--- src/rtl/bp_pkg.sv ---
// Shared constants and the 2-bit saturating counter helper for the branch predictor.
package bp_pkg;

    localparam logic [1:0] SNT = 2'b00;
    localparam logic [1:0] WNT = 2'b01;
    localparam logic [1:0] WT  = 2'b10;
    localparam logic [1:0] ST  = 2'b11;

    localparam logic [6:0] OPC_BRANCH = 7'b1100011;
    localparam logic [1:0] JUMP_JALR  = 2'b11;

    // Saturating step of a 2-bit direction counter.
    function automatic logic [1:0] ctr_next(input logic [1:0] c, input logic taken);
        if (taken) return (c == ST)  ? ST  : c + 2'd1;
        else       return (c == SNT) ? SNT : c - 2'd1;
    endfunction

endpackage

--- src/rtl/branch_predictor_btb.sv ---
// Direct-mapped tagged branch target buffer: async read/tag compare, one write port.
module btb
    import bp_pkg::*;
#(
    parameter int IDX_BITS = 4
) (
    input  logic        clk,
    input  logic        reset,
    input  logic [31:2] rd_pc_i,
    output logic        rd_hit_o,
    output logic        rd_jump_o,
    output logic [31:0] rd_target_o,
    input  logic        wr_en_i,
    input  logic [31:2] wr_pc_i,
    input  logic [31:0] wr_target_i,
    input  logic        wr_jump_i
);

    localparam int TAG_W   = 30 - IDX_BITS;
    localparam int ENTRIES = 1 << IDX_BITS;

    logic [ENTRIES-1:0] valid_q, valid_d;
    logic [TAG_W-1:0]   tag_q    [ENTRIES];
    logic [31:0]        target_q [ENTRIES];
    logic               jump_q   [ENTRIES];

    logic [IDX_BITS-1:0] rd_idx, wr_idx;
    logic [TAG_W-1:0]    rd_tag, wr_tag;

    assign rd_idx = rd_pc_i[IDX_BITS+1:2];
    assign rd_tag = rd_pc_i[31:IDX_BITS+2];
    assign wr_idx = wr_pc_i[IDX_BITS+1:2];
    assign wr_tag = wr_pc_i[31:IDX_BITS+2];

    // Lookup reads registered state only, so a same-cycle write is not visible yet.
    always_comb begin
        rd_hit_o    = valid_q[rd_idx] && (tag_q[rd_idx] == rd_tag);
        rd_jump_o   = jump_q[rd_idx];
        rd_target_o = target_q[rd_idx];
    end

    // A write always allocates; any previous owner of the slot is simply replaced.
    always_comb begin
        valid_d = valid_q;
        if (wr_en_i) valid_d[wr_idx] = 1'b1;
    end

    // Valid bits are the only state that needs clearing on reset.
    always_ff @(posedge clk) begin
        if (reset) valid_q <= '0;
        else       valid_q <= valid_d;
    end

    // Payload storage; stale contents are masked by the valid bit.
    always_ff @(posedge clk) begin
        if (wr_en_i) begin
            tag_q[wr_idx]    <= wr_tag;
            target_q[wr_idx] <= wr_target_i;
            jump_q[wr_idx]   <= wr_jump_i;
        end
    end

endmodule

--- src/rtl/branch_predictor.sv ---
// gshare branch predictor: GHR ^ PC indexes 2-bit counters, plus a tagged BTB.
// Prediction is combinational; training happens at MEM resolution.
module branch_predictor
    import bp_pkg::*;
#(
    parameter int BTB_IDX_BITS = 4,
    parameter int GHR_BITS     = 5
) (
    input  logic                clk,
    input  logic                reset,
    input  logic [31:0]         if_pc,
    output logic                pred_hit,
    output logic                pred_dir,
    output logic [31:0]         pred_next_pc,
    output logic [GHR_BITS-1:0] pred_bht_idx,
    input  logic                upd_valid,
    input  logic [31:0]         upd_pc,
    input  logic                upd_is_branch,
    input  logic [1:0]          upd_jump,
    input  logic                upd_taken,
    input  logic [31:0]         upd_target,
    input  logic [GHR_BITS-1:0] upd_bht_idx
);

    localparam int BHT_N = 1 << GHR_BITS;

    logic [BHT_N-1:0][1:0]  bht_q, bht_d;
    logic [GHR_BITS-1:0]    ghr_q, ghr_d;

    logic        btb_hit, btb_jump;
    logic [31:0] btb_target;
    logic        jmp_upd, br_upd, btb_wr;

    // jal and jalr train identically (jalr simply overwrites the target), and
    // PCs are word aligned, so these bits carry no information here.
    logic unused_ok;
    assign unused_ok = ^{upd_jump[0], upd_pc[1:0]};

    // A jump code wins over the branch flag if both were ever set together.
    assign jmp_upd = upd_valid && upd_jump[1];
    assign br_upd  = upd_valid && upd_is_branch && !upd_jump[1];
    assign btb_wr  = jmp_upd || (br_upd && upd_taken);

    btb #(.IDX_BITS(BTB_IDX_BITS)) u_btb (
        .clk         (clk),
        .reset       (reset),
        .rd_pc_i     (if_pc[31:2]),
        .rd_hit_o    (btb_hit),
        .rd_jump_o   (btb_jump),
        .rd_target_o (btb_target),
        .wr_en_i     (btb_wr),
        .wr_pc_i     (upd_pc[31:2]),
        .wr_target_i (upd_target),
        .wr_jump_i   (jmp_upd)
    );

    // IF-stage prediction from current (pre-update) state.
    always_comb begin
        pred_bht_idx = ghr_q ^ if_pc[GHR_BITS+1:2];
        pred_hit     = btb_hit;
        pred_dir     = (btb_hit && btb_jump) || bht_q[pred_bht_idx][1];
        pred_next_pc = (pred_hit && pred_dir) ? btb_target : if_pc + 32'd4;
    end

    // Only resolved conditional branches move the counters and the history.
    always_comb begin
        bht_d = bht_q;
        ghr_d = ghr_q;
        if (br_upd) begin
            bht_d[upd_bht_idx] = ctr_next(bht_q[upd_bht_idx], upd_taken);
            ghr_d              = {ghr_q[GHR_BITS-2:0], upd_taken};
        end
    end

    // Reset to weakly not-taken with empty history; reset beats any update.
    always_ff @(posedge clk) begin
        if (reset) begin
            bht_q <= {BHT_N{WNT}};
            ghr_q <= '0;
        end else begin
            bht_q <= bht_d;
            ghr_q <= ghr_d;
        end
    end

endmodule

--- config.mk ---
export PLATFORM = ihp-sg13g2
export DESIGN_NAME = branch_predictor
export DESIGN_NICKNAME = d
export VERILOG_FILES = /design/src/rtl/bp_pkg.sv /design/src/rtl/branch_predictor_btb.sv /design/src/rtl/branch_predictor.sv
export SDC_FILE = /design/constraint.sdc
export NUM_CORES = 1
export LEC_CHECK = 0
export BUFFER_PORTS_ARGS = -buffer_cell sg13g2_buf_4
export CELL_PAD_IN_SITES_DETAIL_PLACEMENT = 0
export CELL_PAD_IN_SITES_GLOBAL_PLACEMENT = 1
export CORE_ASPECT_RATIO = 1.4
export CORE_MARGIN = 22
export CORE_UTILIZATION = 35
export CTS_CLUSTER_SIZE = 5
export DETAILED_ROUTE_END_ITERATION = 16
export PLACE_DENSITY_LB_ADDON = 0.1
export SLEW_MARGIN = 10
export SYNTH_ARGS = -nofsm -noshare
export SYNTH_HDL_FRONTEND = slang
export SYNTH_HIERARCHICAL = 1
export SYNTH_SLANG_ARGS = --single-unit
--- constraint.sdc ---
create_clock -name clk -period 2.9 [get_ports clk]
set_input_delay 0.145 -clock clk [delete_from_list [all_inputs] [get_ports clk]]
set_output_delay 0.145 -clock clk [all_outputs]
set_load 0.03 [all_outputs]
==> results of run 1 <==
[routing by layer]
| metal | wire (um) | track usage, % | share of wire, % | up-vias |
|---|---|---|---|---|
| Metal3 | 91400 | 14.3 | 46 | 127 |
| Metal1 | - | - | - | 15500 |
| Metal2 | 107000 | 20.4 | 54 | 13600 |
| Metal4 | 1160 | 0.0677 | 0.58 | 0 |
| Metal5 | 0 | 0 | 0 | - |
[placed cells by master, fill, tap and decap left out, types with 4 or more instances in the layout]
cell | Yosys | layout
sg13g2_a21oi_1 | 56 | 56
sg13g2_a221oi_1 | 5 | 5
sg13g2_a22oi_1 | 12 | 12
sg13g2_and2_1 | 11 | 11
sg13g2_and4_1 | 5 | 5
sg13g2_buf_1 | 185 | 366
sg13g2_buf_16 | 4 | 271
sg13g2_buf_2 | 117 | 81
sg13g2_buf_4 | 25 | 175
sg13g2_buf_8 | 21 | 24
sg13g2_dfrbpq_1 | 1029 | 1029
sg13g2_dlygate4sd3_1 | 0 | 67
sg13g2_inv_1 | 23 | 24
sg13g2_mux2_1 | 1022 | 1017
sg13g2_mux2_2 | 0 | 5
sg13g2_mux4_1 | 297 | 297
sg13g2_nand2_1 | 67 | 67
sg13g2_nand2b_1 | 38 | 38
sg13g2_nand3_1 | 24 | 24
sg13g2_nand4_1 | 14 | 14
sg13g2_nor2_1 | 113 | 113
sg13g2_nor2b_1 | 14 | 14
sg13g2_nor3_1 | 24 | 24
sg13g2_nor4_1 | 6 | 4
sg13g2_nor4_2 | 2 | 4
sg13g2_o21ai_1 | 75 | 75
sg13g2_tiehi | 2 | 1029
sg13g2_xnor2_1 | 48 | 48
sg13g2_xor2_1 | 15 | 15
[final timing paths]
check                               from  cells past startpoint                      endpoint  slack, ps
setup / recovery                if_pc[4]                     15              pred_next_pc[30]        230
hold reg to reg    bht_q[7]$_SDFFE_PP0P_                      2         bht_q[7]$_SDFFE_PP0P_        300
hold / removal                 upd_pc[6]                      3  u_btb/tag_q[13][0]$_DFFE_PP_        110
setup reg to reg  bht_q[31]$_SDFFE_PP0P_                      8        bht_q[22]$_SDFFE_PP1P_       1090
[worst max-delay path: cells and delay by family]
kind / cells / cell delay, ps
AOI/OAI and AO/OA: 2 / 270
muxes: 3 / 620
buffers and inverters: 7 / 950
and+or+nand+nor: 3 / 520
[cell type report]
| type | instances | share of cell area, % |
|---|---|---|
| timing repair buffer | 715 | 6.80 |
| sequential | 1029 | 44.7 |
| clock buffer | 269 | 10.8 |
| inverter | 24 | 0.117 |
| multi-input combinational | 1859 | 31.0 |
| clock inverter | 1 | 0.00482 |
| tie | 1029 | 6.62 |
| antenna | 3 | 0.0145 |
[registers in the layout (all words and copies together), names as in the netlist]
register / count
bht_q: 64
ghr_q: 5
u_btb/jump_q: 16
u_btb/tag_q: 416
u_btb/target_q: 512
u_btb/valid_q: 16
[metrics by stage]
stage	TNS [ps]	hold slack (ps)
detailed placement	-44.2	290
global placement	-164	288
finish	0	109
floorplan	0	251
global route	0	9.33
CTS	0	3.44
[power groups by stage]
| stage | logic [mW] | registers, mW | clock network (mW) |
|---|---|---|---|
| floorplan | 3.28 | 23.6 | 0 |
| global placement | 4.26 | 24.0 | 0 |
| detailed placement | 4.27 | 24.1 | 0 |
| CTS | 4.38 | 23.9 | 19.1 |
| global route | 4.72 | 24.1 | 19.7 |
| finish | 4.34 | 23.9 | 18.9 |
[what timing repair did]
item,in CTS,in global routing
gates resized for setup,1,11
hold endpoints to repair,489,0
hold buffers,67,0
setup endpoints to repair,28,28
gates cloned,0,0
pin swaps,0,2
setup buffers,0,1
[kinds of logic after synthesis]
| kind of cell | share of synthesized area [%] |
|---|---|
| AO/OA/AOI/OAI | 1.58 |
| other | 0.0163 |
| AND/OR/NAND/NOR | 3.11 |
| flip-flops | 56.7 |
| XOR/XNOR | 1.03 |
| multiplexers | 33.6 |
| buffers and inverters | 4.02 |
==> run summary, run 1 <==
filler-free cell count of the finished design -> 4929
data arrival time of the worst path -> 2520 ps
fraction of final layout cells sized beyond drive strength 1 -> 11.4%
number of instances in the synthesized netlist -> 3266
Port Buf Inserts -> 143
vias per cell -> 5.93
die extent in x -> 470 um
Boundary Pins -> 147
proportion of power drawn by flip-flops and latches -> 50.7%
Skew-Pair Late Insertion Delay -> 440 ps
HPWL after detailed placement -> 148 mm
tap cell count -> 0
Layout Area Growth over Synthesis -> 26.9%
number of vias after detailed routing -> 29200
post-synth design cell area -> 0.0889 mm^2
initial core utilization -> 35.2%
number of max-fanout violations in the final report -> 2
nature of the critical path startpoint -> primary input
Gate power share -> 9.2%
maximum clock rate -> 0.375 GHz
final RePlAce weighted congestion -> 0.506
share of the clock period used by the worst path after layout -> 92.0%
Worst Slack Setup Final -> 231 ps
Max Root-Sink Buffers -> 4
total DRC errors in the routed layout -> 0
CTS tree -> built
Distinct cells, synth -> 34
power density normalized to cell area -> 418 mW/mm^2
type of the worst min-delay path -> in -> reg
Layout fillers -> 14100
highest cell delay on the worst timing path -> 310 ps
Sw Share -> 17.1%
floorplan row count -> 157
Worst IR Drop VDD -> 0.00720 V
Worst path most repeated cell -> sg13g2_buf_4
post-layout minimum cycle time -> 2670 ps
internal power -> 39.1 mW
cell taking the most area after synthesis -> sg13g2_dfrbpq_1
y dimension of the die -> 640 um
Setup CP Type -> in -> out
relative slew slack -> 74.4%
total congestion overflow after global routing -> 0
# setup viols final -> 0
prevailing post-synth register cell -> sg13g2_dfrbpq_1
Pre-Repair DR Iteration Count -> 4
minimum setup slack after placement -> -10.6 ps
ordered cell list for the critical path -> buf_4, buf_4, buf_2, mux4_1, mux2_1, a21oi_1, nand4_1, nor4_2, and4_1, inv_1, a21o_2, buf_16, buf_4, mux2_1, buf_4
placed cell areas -> 0.0995 mm^2
CP max-delay cell -> sg13g2_mux4_1
largest net degree at the start of global routing -> 17
synthesized area divided by synthesized cell count -> 27.2 um^2
number of endpoints with negative hold slack in the final report -> 0
number of cells after detailed placement -> 4588
Max Transition Viols Final -> 0
root buffer selected by CTS -> sg13g2_buf_16
max-cap violations -> 0
antenna violations before repair -> 3
Inserted Clock Buffers -> 255
cells taking the most area after synthesis -> sg13g2_dfrbpq_1 57%, sg13g2_mux2_1 21%, sg13g2_mux4_1 13%
Worst-path clk slew -> 20 ps
most frequent cell after synthesis -> sg13g2_dfrbpq_1
Clock Power Share -> 40.1%
number of nets with antenna violations after detailed routing -> 0
Final Skew -> 18.1 ps
Sinks on Clock Net -> 1029
CP max FO -> 8
worst slew pin tran -> 642 ps
Psw -> 8.06 mW
Total Nets Final -> 5021
Core Region -> 0.253 mm^2
violated checks -> max-fanout violations
post-synth top area share -> 56.7%
sequential cell area -> 0.0504 mm^2
synth warn -> 4
nature of the critical path endpoint -> output pin
critical path required time -> 2760 ps
multi-input combinational cell area -> 0.0350 mm^2
violation count after the first detailed-routing iteration -> 995
Overall Power -> 47.2 mW
H-tree level count -> 5
GRT Overall Usage -> 8.54%
Finished Cell Area -> 0.113 mm^2
#FFs+latches synth -> 1029
most frequent cells after synthesis -> 1029 x sg13g2_dfrbpq_1, 1022 x sg13g2_mux2_1, 297 x sg13g2_mux4_1
number of global-route vias before repair -> 32600
routed wire length -> 199 mm
leakage power figure -> 9640 nW
outcome -> complete, but fails checks
post-detailed-route wirelength per cell -> 40.5 um
first-pass GRT wire length -> 284 mm
area enclosed by the die boundary -> 0.301 mm^2
sequential area share after synthesis -> 56.7%
utilization of the core after routing -> 44.7%
unrepaired setup endpoints after global routing -> no
(Power assumes the default switching activity.)
==> run 2, diff against run 1 <==
Settings changed: CORE_ASPECT_RATIO 1.4 to 2, PLACE_DENSITY from default to 0.53, PLACE_DENSITY_LB_ADDON 0.1 to default.
==> run summary, run 2 (synthesis results as in run 1) <==
outcome -> complete, but fails checks
violated checks -> max-fanout violations
Max Transition Viols Final -> 0 (unchanged)
nature of the critical path startpoint -> primary input
total negative setup slack -> 0 ps (unchanged)
routed wl Metal4 -> 2.87 mm (+150%)
Metal2 Wirelength -> 120 mm (+12%)
number of vias after detailed routing -> 29600 (+1.2%)
data arrival time of the worst path -> 2550 ps (+30 ps)
max-cap violations -> 0 (unchanged)
initial core utilization -> 35.1% (-0.060 points)
Worst-path clk slew -> 20 ps (about the same)
sequential cell area -> 0.0504 mm^2 (about the same)
unrepaired setup endpoints after global routing -> yes
type of the worst min-delay path -> in -> reg
number of global-route vias before repair -> 32800 (+0.45%)
Pre-Repair DR Iteration Count -> 4 (unchanged)
critical path required time -> 2760 ps (about the same)
final RePlAce weighted congestion -> 0.494 (-2.2%)
Port Buf Inserts -> 143 (unchanged)
Sinks on Clock Net -> 1029 (unchanged)
maximum clock rate -> 0.371 GHz (-1.1%)
nature of the critical path endpoint -> output pin
number of buffers and inverters on the critical path -> 8 (+1)
Final Skew -> 28.9 ps (+10.8 ps)
area enclosed by the die boundary -> 0.303 mm^2 (+0.69%)
flip-flop count of the largest register after layout -> 512 (unchanged)
antenna violations before repair -> 8 (+5)
total congestion overflow after global routing -> 0 (unchanged)
Inserted Clock Buffers -> 255 (unchanged)
Worst IR Drop VDD -> 0.0141 V (+95%)
multi-input combinational cell area -> 0.0350 mm^2 (about the same)
power density normalized to cell area -> 416 mW/mm^2 (-0.42%)
Setup CP Type -> in -> out
CP max-delay cell -> sg13g2_mux4_1
fraction of final layout cells sized beyond drive strength 1 -> 12.1% (+0.63 points)
Core Region -> 0.253 mm^2 (+0.17%)
ordered cell list for the critical path -> buf_4, buf_16, buf_8, buf_2, mux4_1, mux2_1, nor2b_1, a221oi_1, nand4_1, a22oi_1, and4_2, inv_2, a21o_1, buf_8, buf_2, mux2_2, buf_8
vias per cell -> 6.00 (+1.1%)
Max Root-Sink Buffers -> 4 (unchanged)
GRT Overall Usage -> 8.94% (+0.40 points)
post-layout minimum cycle time -> 2700 ps (+28.8 ps)
CTS tree -> built
commonest non-fill, non-tap cells in the layout -> 1029 x sg13g2_tiehi, 1026 x sg13g2_dfrbpq_1, 1014 x sg13g2_mux2_1
# setup viols final -> 0 (unchanged)
register with the most flip-flops -> u_btb/target_q
number of endpoints with negative hold slack in the final report -> 0 (unchanged)
first element of the critical path -> if_pc[4]
total DRC errors in the routed layout -> 0 (unchanged)
number of cells after detailed placement -> 4580 (-0.17%)
root buffer selected by CTS -> sg13g2_buf_16
hold wc startpoint -> upd_pc[26]
floorplan row count -> 188 (+20%)
Largest delay share family, worst path -> buffers and inverters
Boundary Pins -> 147 (unchanged)
leakage power figure -> 9620 nW (-0.20%)
registers with the most flip-flops -> u_btb/target_q: 512 flops, u_btb/tag_q: 416 flops, bht_q: 64 flops
largest net degree at the start of global routing -> 17 (unchanged)
highest routed metal layer -> Metal5
worst flop-to-flop path startpoint -> bht_q[39]$_SDFFE_PP0P_
tap cell count -> 0 (unchanged)
violation count after the first detailed-routing iteration -> 1211 (+22%)
worst slew pin tran -> 822 ps (+180 ps)
Layout Area Growth over Synthesis -> 27.9%
routed wire length -> 210 mm (+5.4%)
Layout fillers -> 14200 (+0.43%)
y dimension of the die -> 757 um (+18%)
number of max-fanout violations in the final report -> 2 (unchanged)
relative slew slack -> 67.2% (-7.2 points)
die extent in x -> 400 um (-15%)
number of nets with antenna violations after detailed routing -> 0 (unchanged)
Worst path most repeated cell -> sg13g2_buf_8
highest cell delay on the worst timing path -> 250 ps (-60 ps)
H-tree level count -> 5 (unchanged)
Total Nets Final -> 5029 (+0.16%)
first-pass GRT wire length -> 295 mm (+4.0%)
commonest non-fill, non-tap cell in the layout -> sg13g2_tiehi
share of the clock period used by the worst path after layout -> 93.0% (+0.99 points)
Skew-Pair Late Insertion Delay -> 450 ps (about the same)
wire length on Metal3 -> 87.6 mm (-4.2%)
filler-free cell count of the finished design -> 4935 (+0.12%)
HPWL after detailed placement -> 160 mm (+7.6%)
post-detailed-route wirelength per cell -> 42.6 um (+5.2%)
CP max FO -> 8 (unchanged)
-- run 2: where the power goes --
group / total [mW] / switching (mW) / internal [mW]
clock network: 19.0 / 5.51 / 13.4
logic: 4.40 / 1.67 / 2.72
registers: 24.0 / 1.01 / 22.9
-- run 2: metal layers --
layer | up-vias | GRT usage [%]
Metal1 | 15500 | -
Metal5 | - | 0
Metal2 | 13800 | 22.9
Metal3 | 242 | 13.6
Metal4 | 17 | 0.169
-- run 2: worst min-delay path: stages --
cell and delay [ps]:
sg13g2_buf_4 80, sg13g2_buf_1 170, sg13g2_mux2_1 150
-- run 2: what timing repair did --
action | 4_1_cts | 5_1_grt
hold buffers | 72 | 0
setup buffers | 5 | 8
resized for setup | 25 | 28
endpoints found under the setup margin | 32 | 32
cloned | 0 | 0
pin swaps | 7 | 6
endpoints found under the hold margin | 586 | 0
-- run 2: worst paths after layout --
check,to,slack [ps],cells past startpoint
hold / removal,u_btb/tag_q[5][20]$_DFFE_PP_,140,3
hold reg to reg,u_btb/valid_q[8]$_SDFFE_PP0P_,300,2
setup / recovery,pred_next_pc[31],200,17
setup reg to reg,bht_q[30]$_SDFFE_PP1P_,1040,8
-- run 2: cell type report --
class	instances	area share (%)
timing repair buffer	723	7.48
clock buffer	269	10.7
multi-input combinational	1859	30.8
inverter	24	0.120
sequential	1029	44.3
tie	1029	6.56
clock inverter	1	0.00478
antenna	1	0.00478
-- run 2: per-stage QoR --
| stage | hold slack [ps] | setup slack, ps | instance area [um^2] | util, % | power [mW] |
|---|---|---|---|---|---|
| floorplan | 251 | 723 | 96400 | - | 26.9 |
| global placement | 290 | -164 | 99900 | 39.5 | 28.4 |
| detailed placement | 294 | -159 | 99900 | 39.5 | 28.4 |
| CTS | 13.4 | -0.584 | 113000 | 44.8 | 47.6 |
| global route | 20.3 | -106 | 114000 | 44.9 | 48.7 |
| finish | 136 | 202 | 114000 | 44.9 | 47.3 |
==> run 3, diff against run 2 <==
Settings changed: CORE_ASPECT_RATIO 2 to default.
==> run summary, run 3 (synthesis results as in run 1) <==
routed wire length -> 202 mm (-3.9%)
tap cell count -> 0 (unchanged)
final RePlAce weighted congestion -> 0.485 (-1.9%)
Final Skew -> 7.05 ps (-21.8 ps)
utilization of the core after routing -> 44.6% (-0.37 points)
number of nets with antenna violations after detailed routing -> 0 (unchanged)
number of max-fanout violations in the final report -> 1 (-1)
Sinks on Clock Net -> 1029 (unchanged)
worst flop-to-flop path startpoint -> bht_q[6]$_SDFFE_PP1P_
critical path required time -> 2760 ps (about the same)
H-tree level count -> 5 (unchanged)
HPWL after detailed placement -> 149 mm (-6.5%)
CP max FO -> 8 (unchanged)
relative slew slack -> 75.9% (+8.7 points)
number of endpoints with negative hold slack in the final report -> 0 (unchanged)
Core Region -> 0.253 mm^2 (+0.11%)
Total Nets Final -> 5012 (-0.34%)
share of the clock period used by the worst path after layout -> 91.1% (-1.9 points)
GRT Overall Usage -> 8.57% (-0.37 points)
commonest non-fill, non-tap cells in the layout -> 1029 x sg13g2_tiehi, 1028 x sg13g2_dfrbpq_1, 1020 x sg13g2_mux2_1
placed cell areas -> 0.0995 mm^2 (-0.38%)
data arrival time of the worst path -> 2500 ps (-50 ps)
Worst Slack Setup Final -> 258 ps (+55.7 ps)
Inserted Clock Buffers -> 255 (unchanged)
Boundary Pins -> 147 (unchanged)
CTS tree -> built
highest cell delay on the worst timing path -> 240 ps (about the same)
Worst IR Drop VDD -> 0.00994 V (-29%)
# setup viols final -> 0 (unchanged)
number of global-route vias before repair -> 32700 (-0.16%)
Skew-Pair Late Insertion Delay -> 440 ps (about the same)
y dimension of the die -> 548 um (-28%)
total negative setup slack -> 0 ps (unchanged)
Layout Area Growth over Synthesis -> 27.0%
Port Buf Inserts -> 143 (unchanged)
first-pass GRT wire length -> 286 mm (-3.0%)
Setup CP Type -> reg -> out
minimum setup slack after placement -> -11.4 ps (+148 ps)
antenna violations before repair -> 3 (-5)
worst slew pin tran -> 603 ps (-219 ps)
routed wl Metal4 -> 1.15 mm (-60%)
die extent in x -> 548 um (+37%)
registers with the most flip-flops -> u_btb/target_q: 512 flops, u_btb/tag_q: 416 flops, bht_q: 64 flops
violated checks -> max-fanout violations
leakage power figure -> 9680 nW (+0.61%)
fraction of final layout cells sized beyond drive strength 1 -> 11.6% (-0.49 points)
floorplan row count -> 133 (-29%)
post-layout minimum cycle time -> 2640 ps (-55.7 ps)
largest net degree at the start of global routing -> 17 (unchanged)
nature of the critical path endpoint -> output pin
Pre-Repair DR Iteration Count -> 4 (unchanged)
root buffer selected by CTS -> sg13g2_buf_16
Finished Cell Area -> 0.113 mm^2 (-0.71%)
power density normalized to cell area -> 417 mW/mm^2 (+0.27%)
capturing point of the worst reg2reg path -> bht_q[7]$_SDFFE_PP0P_
total congestion overflow after global routing -> 0 (unchanged)
ordered cell list for the critical path -> mux4_1, xor2_1, a221oi_1, a21oi_1, or4_1, nor3_2, and4_1, inv_1, a21o_2, buf_16, buf_8, mux2_1, buf_4
hold wc startpoint -> upd_pc[5]
CP max-delay cell -> sg13g2_or4_1
register with the most flip-flops -> u_btb/target_q
post-detailed-route wirelength per cell -> 41.1 um (-3.5%)
commonest non-fill, non-tap cell in the layout -> sg13g2_tiehi
wire length on Metal3 -> 97.0 mm (+11%)
flop2flop setup slack -> 1130 ps (+90 ps)
outcome -> complete, but fails checks
area enclosed by the die boundary -> 0.300 mm^2 (-0.89%)
max-cap violations -> 0 (unchanged)
initial core utilization -> 35.1% (-0.039 points)
Worst-path clk slew -> 20 ps (about the same)
maximum clock rate -> 0.379 GHz (+2.1%)
vias per cell -> 5.91 (-1.5%)
WHS Endpoint -> u_btb/tag_q[6][5]$_DFFE_PP_
total DRC errors in the routed layout -> 0 (unchanged)
flip-flop count of the largest register after layout -> 512 (unchanged)
antenna diode count -> 0 (-1)
cell depth of the worst hold path -> 4 (+1)
Metal2 Wirelength -> 104 mm (-13%)
Register-to-Register Path Depth -> 8 (unchanged)
Overall Power -> 47.1 mW (-0.44%)
type of the worst min-delay path -> in -> reg
number of vias after detailed routing -> 29000 (-1.9%)
violation count after the first detailed-routing iteration -> 1125 (-7.1%)
Max Transition Viols Final -> 0 (unchanged)
Max Root-Sink Buffers -> 4 (unchanged)
nature of the critical path startpoint -> flip-flop
-- run 3: worst max path at each step --
stage / startpoint / endpoint / depth (start not counted)
2_1_floorplan: if_pc[4] / pred_next_pc[10] / 15
3_3_place_gp: if_pc[4] / pred_next_pc[0] / 15
3_5_place_dp: if_pc[2] / pred_next_pc[10] / 14
4_1_cts: ghr_q[1]$_SDFFE_PP0P_ / pred_next_pc[4] / 13
5_1_grt: ghr_q[0]$_SDFFE_PP0P_ / pred_next_pc[13] / 12
6_report: u_btb/tag_q[13][14]$_DFFE_PP_ / pred_next_pc[13] / 13
-- run 3: layer usage --
metal / share of wire [%] / global-route usage (%)
Metal3: 48 / 15.1
Metal4: 0.57 / 0
Metal2: 51 / 19.6
Metal5: 0.0069 / 0
-- run 3: cell type report --
type / instances / area [um^2]
Clock buffer: 269 / 12200
Sequential cell: 1029 / 50400
Clock inverter: 1 / 5.44
Timing Repair Buffer: 706 / 7750
Tie cell: 1029 / 7470
Inverter: 24 / 132
Fill cell: 14100 / 140000
Multi-Input combinational cell: 1859 / 35000
-- run 3: stage by stage --
step | hold slack [ps] | cells
final | 132 | 4917
after global routing | 31.5 | 4917
after CTS | 26.6 | 4915
after detailed placement | 291 | 4578
after global placement | 292 | 4578
after floorplan | 251 | 4293
-- run 3: critical path, delay by kind of cell, from the launching register on --
family	cells	cell delay [ps]
multiplexers	2	350
buffers and inverters	4	390
AO/OA/AOI/OAI	3	470
AND/OR/NAND/NOR	3	510
XOR/XNOR	1	150
flip-flops	1	180
-- run 3: repair_timing --
item,in CTS,in global routing
hold buffers,67,0
setup buffers,0,2
pin swaps,1,6
resized for setup,6,18
setup endpoints to repair,32,31
hold endpoints to repair,484,0
-- run 3: where the power goes --
group          total (mW)  internal [mW]  switching [mW]
registers            23.9           22.9           0.972
clock network        18.9           13.4            5.49
logic                4.25           2.66            1.59
